--- config.mk ---
export PLATFORM = ihp-sg13g2
export DESIGN_NAME = conv_encoder_213
export DESIGN_NICKNAME = d
export VERILOG_FILES = /design/src/rtl/conv213_pkg.sv /design/src/rtl/conv213_branch.sv /design/src/rtl/conv_encoder_213.sv
export SDC_FILE = /design/constraint.sdc
export NUM_CORES = 1
export LEC_CHECK = 0
export ABC_AREA = 1
export BUFFER_PORTS_ARGS = -buffer_cell sg13g2_buf_2
export CORE_AREA = 25 25 88 91
export CTS_BUF_LIST = sg13g2_buf_2
export CTS_CLUSTER_DIAMETER = 40
export DETAILED_ROUTE_END_ITERATION = 10
export DIE_AREA = 0 0 113 116
export PLACE_DENSITY = 0.58
export RECOVER_POWER = 25
export SLEW_MARGIN = 20
export SYNTH_ARGS = -nofsm -noshare
export SYNTH_HDL_FRONTEND = slang
export SYNTH_HIERARCHICAL = 1
export SYNTH_SLANG_ARGS = --single-unit
--- constraint.sdc ---
create_clock -name clk -period 0.85 [get_ports clk]
set_input_delay 0 -clock clk [delete_from_list [all_inputs] [get_ports clk]]
set_output_delay 0 -clock clk [all_outputs]
set_load 0.01 [all_outputs]
--- src/rtl/conv213_pkg.sv ---
// Shared definitions for the rate-1/2, K=3 convolutional encoder (and its decoder).
// Contents: generator polynomials G0/G1 (applied to {b, s[1], s[0]}), symbol width,
// and the encoder FSM state type.
package conv213_pkg;

  localparam logic [2:0]  G0    = 3'b111;  // octal 7
  localparam logic [2:0]  G1    = 3'b101;  // octal 5
  localparam int unsigned SYM_W = 2;

  typedef enum logic [1:0] {
    StIdle,
    StData,
    StTail
  } fsm_e;

endpackage

--- src/rtl/conv213_branch.sv ---
// Combinational trellis branch of the K=3 code.
// Ports:
//   s_i      current 2-bit state; [1] newest bit, [0] the one before it
//   b_i      input bit
//   sym_o    encoded symbol: [1] = g0 output, [0] = g1 output
//   s_next_o next state {b, s[1]}
module conv213_branch
  import conv213_pkg::*;
(
  input  logic [1:0]       s_i,
  input  logic             b_i,
  output logic [SYM_W-1:0] sym_o,
  output logic [1:0]       s_next_o
);

  logic [2:0] taps;

  always_comb begin
    taps     = {b_i, s_i};
    sym_o[1] = ^(taps & G0);
    sym_o[0] = ^(taps & G1);
    s_next_o = {b_i, s_i[1]};
  end

endmodule

--- src/rtl/conv_encoder_213.sv ---
// Framed rate-1/2, K=3 convolutional encoder (g0 = 7, g1 = 5 octal) with valid/ready
// handshakes on both sides and a registered output stage (1-cycle latency).
// Build option: define CONV_ENC_TAIL_EN to append two zero tail bits per frame
// (FRAME_LEN + 2 symbols); otherwise the state is cleared after the last data bit and
// a frame is FRAME_LEN symbols.
// Ports:
//   clk, rst              clock, asynchronous active-high reset
//   in_valid/in_bit       input bit stream; in_ready accepts
//   out_valid/out_sym     encoded symbol; out_ready accepts
//   out_first/out_last    frame markers qualifying out_sym
module conv_encoder_213
  import conv213_pkg::*;
#(
  parameter int unsigned FRAME_LEN = 11
) (
  input  logic             clk,
  input  logic             rst,
  input  logic             in_valid,
  input  logic             in_bit,
  output logic             in_ready,
  output logic             out_valid,
  output logic [SYM_W-1:0] out_sym,
  output logic             out_first,
  output logic             out_last,
  input  logic             out_ready
);

  localparam logic [7:0] LastCnt = 8'(FRAME_LEN - 1);

  fsm_e             fsm_q, fsm_d;
  logic [1:0]       s_q, s_d;
  logic [7:0]       count_q, count_d;
  logic             out_valid_q, out_valid_d;
  logic [SYM_W-1:0] out_sym_q, out_sym_d;
  logic             out_first_q, out_first_d;
  logic             out_last_q, out_last_d;

  logic             load_ok, accept, last_bit, enc_b;
  logic [SYM_W-1:0] br_sym;
  logic [1:0]       br_s_next;

  // A new symbol may be loaded when the output register is empty or being drained now.
  assign load_ok  = !out_valid_q || out_ready;
  assign in_ready = (fsm_q == StData) && load_ok;
  assign accept   = in_valid && in_ready;
  assign last_bit = (count_q == LastCnt);

`ifdef CONV_ENC_TAIL_EN
  logic tail_idx_q, tail_idx_d;
  logic tail_load;
  assign tail_load = (fsm_q == StTail) && load_ok;
  assign enc_b     = (fsm_q == StTail) ? 1'b0 : in_bit;
`else
  assign enc_b     = in_bit;
`endif

  conv213_branch u_branch (
    .s_i      (s_q),
    .b_i      (enc_b),
    .sym_o    (br_sym),
    .s_next_o (br_s_next)
  );

  always_comb begin
    fsm_d       = fsm_q;
    s_d         = s_q;
    count_d     = count_q;
    out_valid_d = out_valid_q && !out_ready;
    out_sym_d   = out_sym_q;
    out_first_d = out_first_q;
    out_last_d  = out_last_q;
`ifdef CONV_ENC_TAIL_EN
    tail_idx_d  = tail_idx_q;
`endif
    unique case (fsm_q)
      StIdle: fsm_d = StData;
      StData: begin
        if (accept) begin
          s_d         = br_s_next;
          count_d     = last_bit ? 8'd0 : 8'(count_q + 8'd1);
          out_valid_d = 1'b1;
          out_sym_d   = br_sym;
          out_first_d = (count_q == 8'd0);
          out_last_d  = 1'b0;
          if (last_bit) begin
`ifdef CONV_ENC_TAIL_EN
            fsm_d      = StTail;
            tail_idx_d = 1'b0;
`else
            // No tail: force the trellis back to state 0 for the next frame.
            s_d        = 2'b00;
            out_last_d = 1'b1;
`endif
          end
        end
      end
`ifdef CONV_ENC_TAIL_EN
      StTail: begin
        if (tail_load) begin
          s_d         = br_s_next;
          out_valid_d = 1'b1;
          out_sym_d   = br_sym;
          out_first_d = 1'b0;
          out_last_d  = tail_idx_q;
          tail_idx_d  = 1'b1;
          if (tail_idx_q) fsm_d = StData;
        end
      end
`endif
      default: fsm_d = StIdle;
    endcase
  end

  always_ff @(posedge clk or posedge rst) begin
    if (rst) begin
      fsm_q       <= StIdle;
      s_q         <= 2'b00;
      count_q     <= 8'd0;
      out_valid_q <= 1'b0;
      out_sym_q   <= '0;
      out_first_q <= 1'b0;
      out_last_q  <= 1'b0;
    end else begin
      fsm_q       <= fsm_d;
      s_q         <= s_d;
      count_q     <= count_d;
      out_valid_q <= out_valid_d;
      out_sym_q   <= out_sym_d;
      out_first_q <= out_first_d;
      out_last_q  <= out_last_d;
    end
  end

`ifdef CONV_ENC_TAIL_EN
  always_ff @(posedge clk or posedge rst) begin
    if (rst) tail_idx_q <= 1'b0;
    else     tail_idx_q <= tail_idx_d;
  end
`endif

  assign out_valid = out_valid_q;
  assign out_sym   = out_sym_q;
  assign out_first = out_first_q;
  assign out_last  = out_last_q;

endmodule

Yosys cells after proc, flatten, opt, wreduce, memory -nomap -nowiden:

Cells that the tools add are included.
Widths: inputs -> output; s select.

* $add $sub $neg: 1
* multipliers: 0
* divide/modulo/power cells: 0
* $lt $le $gt $ge: 0
* equality and inequality tests: 2
* shift operators: 0
* muxes and demuxes: 6
* bitwise gates (word level): 0
* reductions and logical operators: 11

Operator list (count)
* $add 8x1->8 const B: 1
* $eq 8x4->1 const B: 1
* $logic_not 8->1: 1
* $mux 8: 1
* $reduce_xor 3->1: 2
* $pmux 2 s2: 1
* $logic_and 1x1->1: 3
* $mux 1: 3
* $eq 2x1->1 const B: 1
* $logic_not 1->1: 2
* $logic_not 2->1: 1
* $mux 2: 1
* $reduce_and 2->1: 1
* $logic_or 1x1->1: 1

* flip-flop bits (word level): 17
* bits in latches: 0
* bits in writable memories: 0
* ROM bits: 0
* output and inout port bits: 6
* memories kept: 0

Depth between registers and ports, before layout:

Gate-level depths: netlist of run 1.

* depth after elaboration: 6
* gate-level depth with buffers: 8

Cells and area by module:

The synthesis of run 1 kept the hierarchy.

By module, submodules not included
* conv_encoder_213: instances 1, cells an instance 86, area an instance 1388.0 µm², sequential area each 783.8 µm²
* conv213_branch: instances 1, cells an instance 12, area an instance 88.9 µm², sequential area each 0.0 µm²

Worst setup path after synthesis of run 1:

No wires, ideal clock.

* kind: register -> register
* from: register count_q[1]
* to: register count_q[7]
* setup time: 0.119 ns
* arrival: 0.669 ns
* data required time: 0.731 ns
* slack: 0.062 ns
* stages on the path, launching flop included: 8
* buffers on the path: 0
* clock period less this slack: 0.788 ns
* cells stage by stage: dfrbpq_1 nand2_2 nor2_2 inv_2 nor3_2 nand2_1 nand2_1 nand2_1

* cells in the longest elaborated chain, start to end: 2

Ends and longest elaborated chain
* start, declared: line conv_encoder_213.sv:32 `logic [7:0] count_q, count_d;`
* start signal, assigned: line conv_encoder_213.sv:126 `count_q <= count_d;`
* $add 8x1->8 or $eq 8x4->1 (tied branches): line conv_encoder_213.sv:80, conv_encoder_213.sv:46
* $mux 8 *: line conv_encoder_213.sv:80 `count_d = last_bit ? 8'd0 : 8'(count_q + 8'd1);`

Mark *: on every way between the ends. The rest lies on a longest branch, timed or not.
A chain may end at the register's enable or synchronous reset.

Final worst setup path of run 1:

* from: register count_q[3]
* to: register count_q[7]

The elaborated chain is that of the path after synthesis.

==> results list, run 1 <==
* Status: finished clean
* Power share of the clock group: 12.5%
- Number of antenna violations at the first check in global routing: 0
* Cell area after technology mapping: ~1500 um^2
- The startpoint identified for the worst register-to-register timing path is count_q[3].
- CTS tree: built
- Synthesized instance count: 98
- During placement, the flow inserted port buffers numbering 10.
- From synthesis to final layout, the design area changed by 22.1%.
- Synthesis inferred 16 register bits.
- The final layout contains 138 nets.
* Kind of start point of the critical path: flop
- Final Routed Wirelength: 2.49 mm
- Clock-pin slew was measured on the worst setup and hold paths at around 0.050 ns.
* Worst rel slew slack: 90.8%
- Syn. warnings: 4
- Peak fanout along the critical path: 4
* Fin worst setup slack: 0.0244 ns
- In this run, CTS created clock tree buffers numbering 5.
- In this run the mean area of a mapped cell was 15.1 um^2.
- Fraction of layout instances using a drive strength above 1: ~30%
- Worst path required time: slightly above 0.9 ns
- Total power for the finished layout comes to 2.24 mW.
* Total vias in the final route: 661
- In this run the remaining antenna-violating nets after routing total 0.
- The floorplan has 17 rows.
- Total overflow reported by the global router: 0
- Global-route usage over all layers: 2.70%
- Via count of the first global-routing pass: 624
- Setup repair after global routing could not meet its margin everywhere.
* Maximum number of pins on one net before global-route repair: 9
* 1st-pass router iterations: 3
- The region available for standard cell placement spans 4010 um^2.
* Switching component of the power: 539 uW
- The share of total power dissipated in combinational logic is 24.2%.
- Number of unique standard cell types used by synthesis: 21
- Sequential share of power: 63.3%
- The flow inserted 0 tap cells.
- Clock skew on the completed layout was measured at 0.00363 ns.
- Final setup violation count: 0
* Vias per std cell: 5.05
* First-pass GRT wire length: 3.68 mm
- The number of nets handed over by synthesis was slightly above 100.
* Share of the synthesized area in the top cell type: 53.1%
- Critical Path End Type: flop
- In this run the worst hold path is classified as in -> async.
* Clock sinks: 16
* Number of H-tree branching levels: 2
- The later pin in the worst-skew pair is clocked with a latency of approximately 0.19 ns.
- Achievable clock frequency: 1210 MHz
- Dividing total power by cell area gives a power density of 1240 nW/um^2.
* P_int: 1.70 mW
- Leakage power: roughly 150 nW
* Max-cap violations: 0
* Drt wl/cell: 19.0 um
- For this design the top-level I/O count stands at 11.
* Final worst-path cycle share: between 90% and 100%
- Net switching is 24.0% of the power.
- Area of placed instances: 1630 um^2
- In this run the critical register-to-register path is captured at count_q[7].
* Sequential element share of the synthesized area: 53.1%
* Post-route design area: 1800 um^2
- DRC marker count from the first detailed-route iteration: 36
* Largest area contributor in the netlist: sg13g2_dfrbpq_1
- Post-Place Worst Slack: -0.00489 ns
- At the pin with the least slew margin, the transition time is between 0.2 and 0.25 ns.
- No sink is reached through more buffers than the 2 on the longest clock path.
- The die covers about 13000 um^2.
- Residual DRC: 0
- The die is around 120 um tall.
* Clock Tree Root: sg13g2_buf_2
* Main area contributors after synthesis: sg13g2_dfrbpq_1, sg13g2_nand2_1, sg13g2_inv_1, sg13g2_nand3_1, sg13g2_nor2_1
- Setup slack, reg-to-reg: 0.02 ns
- DP Wirelength: 1.81 mm
- Final count of pins violating max slew: 0
- Peak supply drop: around 3.6 mV
- Global placer's final weighted congestion: a little over 0.5
- The repair_antennas step left the layout with diodes totalling 0.
* Path type of the worst setup path: reg -> reg
- The final-report hold violation count is 0.
* Worst r2r path cells: 7
* Number of max-fanout violations in the final report: 0
- For the worst setup path, the data arrival time is 0.90 ns.
- From left edge to right edge, the die measures 113 um.
* Initial core utilization: a little under two fifths
* Tmin final: 0.826 ns
==> critical path, cell delays in order (launching register included) <==
cell and delay [ns]:
sg13g2_dfrbpq_2 0.21, sg13g2_nand2_2 0.07, sg13g2_nor2_2 0.08, sg13g2_inv_2 0.04, sg13g2_nor3_2 0.15, sg13g2_nand2_1 0.08
sg13g2_nand2_1 0.04, sg13g2_nand2_1 0.04
==> layer usage <==
layer | wire (um) | track usage (%) | share of wire (%)
Metal5 | 0 | 0 | 0
Metal2 | 1400 | 6.86 | 56
Metal3 | 1080 | 4.20 | 43
Metal4 | 17 | 0 | 0.68
==> synthesized netlist by cell type, drive strengths merged <==
cell type	instances
buf	4
nand2	26
nand2b	1
inv	18
xnor2	1
nor2	8
nor2b	1
nand4	2
a21oi	2
tiehi	1
mux2	2
o21ai	4
nand3	6
xor2	2
dfrbpq	16
nor3	4
==> power groups by stage <==
| stage | logic [mW] | registers (mW) | clock network, mW |
|---|---|---|---|
| 2_1_floorplan | 0.273 | 1.41 | 0 |
| 3_3_place_gp | 0.444 | 1.41 | 0 |
| 3_5_place_dp | 0.450 | 1.41 | 0 |
| 4_1_cts | 0.454 | 1.41 | 0.294 |
| 5_1_grt | 0.611 | 1.44 | 0.332 |
| 6_report | 0.541 | 1.42 | 0.281 |
==> flip-flops by register name, summed over array words and instances (netlist names) <==
register   count
s_q            2
out_valid      1
count_q        8
out_last       1
out_first      1
out_sym        2
fsm_q          1
==> how the worst max path moves through the flow <==
stage                           from         end  slack, ns  cells after the start
after global routing      count_q[3]  count_q[7]      -0.06                      7
after global placement     out_valid   out_first      0.008                      7
after CTS                 count_q[2]  count_q[7]      0.004                      7
final                     count_q[3]  count_q[7]       0.02                      7
after detailed placement   out_valid   out_first     -0.005                      7
after floorplan           count_q[1]  count_q[7]       0.06                      7
==> per-stage QoR <==
stage	hold WS [ns]	utilization (%)	setup TNS (ns)	cells
2_1_floorplan	0.126	-	0	98
3_3_place_gp	0.215	40.7	0	117
3_5_place_dp	0.210	40.7	-0.00516	117
4_1_cts	0.00860	42.0	0	122
5_1_grt	0.00390	45.0	-0.207	131
6_report	0.0292	45.0	0	131
==> final cells by class <==
| cell class | instances | area, um^2 |
|---|---|---|
| flip-flops and latches | 16 | 795 |
| tie cells | 1 | 7.26 |
| clock buffers | 5 | 45.4 |
| fillers | 241 | 2210 |
| multi-input cells | 59 | 559 |
| repair buffers | 32 | 294 |
| inverters | 18 | 103 |
==> logic make-up (layout without fill, tap and decap cells) <==
| group | after synthesis | in the layout | share of synthesized area, % |
|---|---|---|---|
| flip-flops | 16 | 16 | 53.1 |
| XOR/XNOR | 3 | 3 | 2.95 |
| AO/OA/AOI/OAI | 6 | 6 | 3.69 |
| buffers and inverters | 22 | 55 | 9.83 |
| AND/OR/NAND/NOR | 48 | 48 | 27.5 |
| other | 1 | 1 | 0.491 |
| multiplexers | 2 | 2 | 2.46 |
==> what timing repair did <==
item,4_1_cts,5_1_grt
pin swaps,1,10
endpoints found under the hold margin,0,1
setup buffers,0,8
endpoints found under the setup margin,3,11
gates resized for setup,4,10
hold buffers,0,1
==> placed cells by master, fill, tap and decap left out, types with 3 or more instances in the layout <==
cell type / netlist / routed
sg13g2_nand2_1: 23 / 20
sg13g2_buf_2: 0 / 17
sg13g2_buf_1: 2 / 16
sg13g2_inv_1: 16 / 15
sg13g2_dfrbpq_1: 16 / 10
sg13g2_nor2_1: 7 / 7
sg13g2_nand2_2: 3 / 6
sg13g2_nand3_1: 6 / 6
sg13g2_dfrbpq_2: 0 / 6
sg13g2_o21ai_1: 4 / 4
sg13g2_inv_2: 2 / 3
sg13g2_nor3_2: 2 / 3
Power figures use the tool's default switching activity.
==> inputs of run 2 (changes only) <==
- PLACE_DENSITY: 0.58 -> 0.56
- clock period: 0.85 -> 0.9 ns (I/O delays scaled with it)
==> run 2 against run 1 <==
Net effect: setup slack lost 0.0092 ns; clock-buffer cell count is the same; wire length shrank 6.3%; global-route usage decreased by 0.055 points; final cell count is 6.9% lower; register-to-register slack about the same; final area down 6.3%; via count fell by 4.4%; first-iteration DRC count is 5.6% lower; largest power group unchanged; highest routed layer unchanged.
==> results list, run 2 (synthesized netlist as in run 1, its figures left out) <==
- The design draws 1.99 mW.
- The path class of the tightest hold or removal check is in -> reg.
* Clock Tree Root: sg13g2_buf_2
- Worst R2R Start: out_valid
- Setup repair after global routing could not meet its margin everywhere.
* Clock sinks: 16
* Achievable clock frequency: 1130 MHz
* Die outline height: 116 um
- The analysis attributes to cell leakage a power of 152 nW.
- Via count of the first global-routing pass: approximately 660
- Delay of the slowest critical-path stage: 0.19 ns
* CTS Buf Count: 5
- Along the worst hold path, the cell count comes to 3.
* Total vias in the final route: 632
- Clk Latency, worst-skew pair: 0.18 ns
- The final layout contains routed wiring with a total length of 2.33 mm.
* Hold-critical path endpoint: s_q[1]
- Final setup violation count: 0
- ANT nets after route: 0
* Worst r2r path cells: 6
* Placeable core region: 4010 um^2
- Largest Register: count_q
- Clock skew on the completed layout was measured at 0.00181 ns.
- Peak supply drop: 6.64 mV
* Status: finished clean
- Setup slack, reg-to-reg: 0.02 ns
- Inserted tap cell count: 0
- Kind of start point of the critical path: flop
* Residual DRC: 0
- Leaving out fill and tap cells, the most frequent cell in the layout is sg13g2_nand2_1.
* Global placer's final weighted congestion: 0.501
- Number of core rows: 17
- Drt wl/cell: roughly 19 um
- Setup TNS after final layout: 0 ns
- Detailed placement ended at an HPWL of 1.77 mm.
- The total count of max-transition violations in the final report is 0.
- Maximum number of pins on one net before global-route repair: 9
- In this run the horizontal extent of the chip is 113 um.
- I/O pin count: 11
* Number of nets in the layout: about 130
- Post-Route Hold Slack: 0.0198 ns
* Post-route design area: roughly 1700 um^2
- Total overflow reported by the global router: 0
- The number of buffers and inverters on the critical path is 2.
- Tightest Pin Transition: 0.241 ns
* Top library cells by usage in the layout, fill and taps aside: sg13g2_nand2_1, sg13g2_buf_2, sg13g2_inv_1, sg13g2_dfrbpq_1, sg13g2_buf_1
- The first TritonRoute pass finished after 4 iterations.
* Cell-by-cell listing of the critical path: nand2_2 -> nand3_1 -> buf_8 -> nor3_2 -> buf_2 -> xor2_1
* Power per cell area: 1180 nW/um^2
- Clock-pin slew was measured on the worst setup and hold paths at 0.05 ns.
- Number of buffers added on ports: 10
- The number of max-fanout violations in the final report was 0.
- Maximum buffer depth of the clock tree: 2
* Sequential Area: between 700 and 800 um^2
* Worst rel slew slack: 90.4%
- The final-report hold violation count came to 0.
* Reg-to-Reg End: count_q[5]
- The register with the most flip-flops in the layout has 8 of them.
- The die covers 13100 um^2.
* Worst Path Arrival: between 0.9 and 1 ns
* CTS tree: built
- In the finished design, the share of the clock period the worst path needs comes to 98.3%.
- For this configuration, the core starts out at a cell density of 36.8%.
* Global-route usage over all layers: under 10%
- Along the worst path, the maximum fanout reaches 8.
- Among all stages on the critical path, the largest delay is contributed by sg13g2_dfrbpq_2.
- For the worst setup path, the data required time is 0.96 ns.
- The tool flagged a number of max-cap violations equal to 0.
- DRC marker count from the first detailed-route iteration: 34
- Count of fill cells added during filler insertion: 250
- Number of H-tree branching levels: 2
- Number of antenna violations at the first check in global routing: 0
- Path type of the worst setup path: reg -> reg
- The worst setup path is captured at a flop.
* Category of cells accounting for the largest share of critical-path delay: simple AND/OR/NAND/NOR gates
- First-pass GRT wire length: 3.65 mm
- The number of antenna diodes in the final layout is 0.
- After layout, the minimum clock period comes to 0.885 ns.
- The area growth from synthesis to layout is 14.4%.
- In the final layout, the share of cells above drive strength 1 is roughly 23%.
- Area of placed instances: 1600 um^2
- Area of combinational cells with multiple inputs: 544 um^2
* Min-delay src: in_bit
- Using the TritonRoute via totals, the vias-per-cell ratio works out to between 5 and 6.
## run 2: worst max-delay path by stage
stage                 endpoint       start  depth (start not counted)
floorplan           count_q[7]  count_q[1]                          7
finish              count_q[5]   out_valid                          6
global route        count_q[5]   out_valid                          6
global placement    count_q[7]   out_valid                          7
CTS                 count_q[7]   out_valid                          7
detailed placement  count_q[7]   out_valid                          7
## run 2: worst reg2reg max path: cells and delay by family, from the launching register on
| kind | cells | stage delay [ns] |
|---|---|---|
| XOR/XNOR | 1 | 0.09 |
| buffers and inverters | 2 | 0.22 |
| flip-flops | 1 | 0.19 |
| AND/OR/NAND/NOR | 3 | 0.26 |
## run 2: metrics by stage
stage          cells  utilization, %  setup WS, ns
6_report         122            42.1        0.0152
5_1_grt          122            42.1       -0.0523
4_1_cts          117            41.0        0.0289
3_5_place_dp     112            39.9        0.0488
3_3_place_gp     112            39.9        0.0517
2_1_floorplan     98               -         0.112
## run 2: layout make-up
cell class,instances,share of cell area [%]
clock buffers,5,2.69
inverters,18,6.02
multi-input cells,59,32.2
flip-flops and latches,16,46.5
tie cells,1,0.430
repair buffers,23,12.1
## run 2: routing by layer
layer	share of wire (%)	GRT usage [%]	wire length, um	vias up
Metal2	50	5.63	1170	270
Metal5	0	0	0	-
Metal4	2.0	0.316	47	0
Metal3	48	4.73	1120	5
Metal1	-	-	-	357
## run 2: power by group
group	total, mW	switching (mW)	internal [mW]
clock network	0.259	0.149	0.110
registers	1.32	0.0994	1.22
logic	0.403	0.215	0.188
## run 2: repair_timing
action	4_1_cts	5_1_grt
gates resized for setup	0	2
setup buffers	0	5
setup endpoints to repair	0	10
endpoints found under the hold margin	0	0
hold buffers	0	0
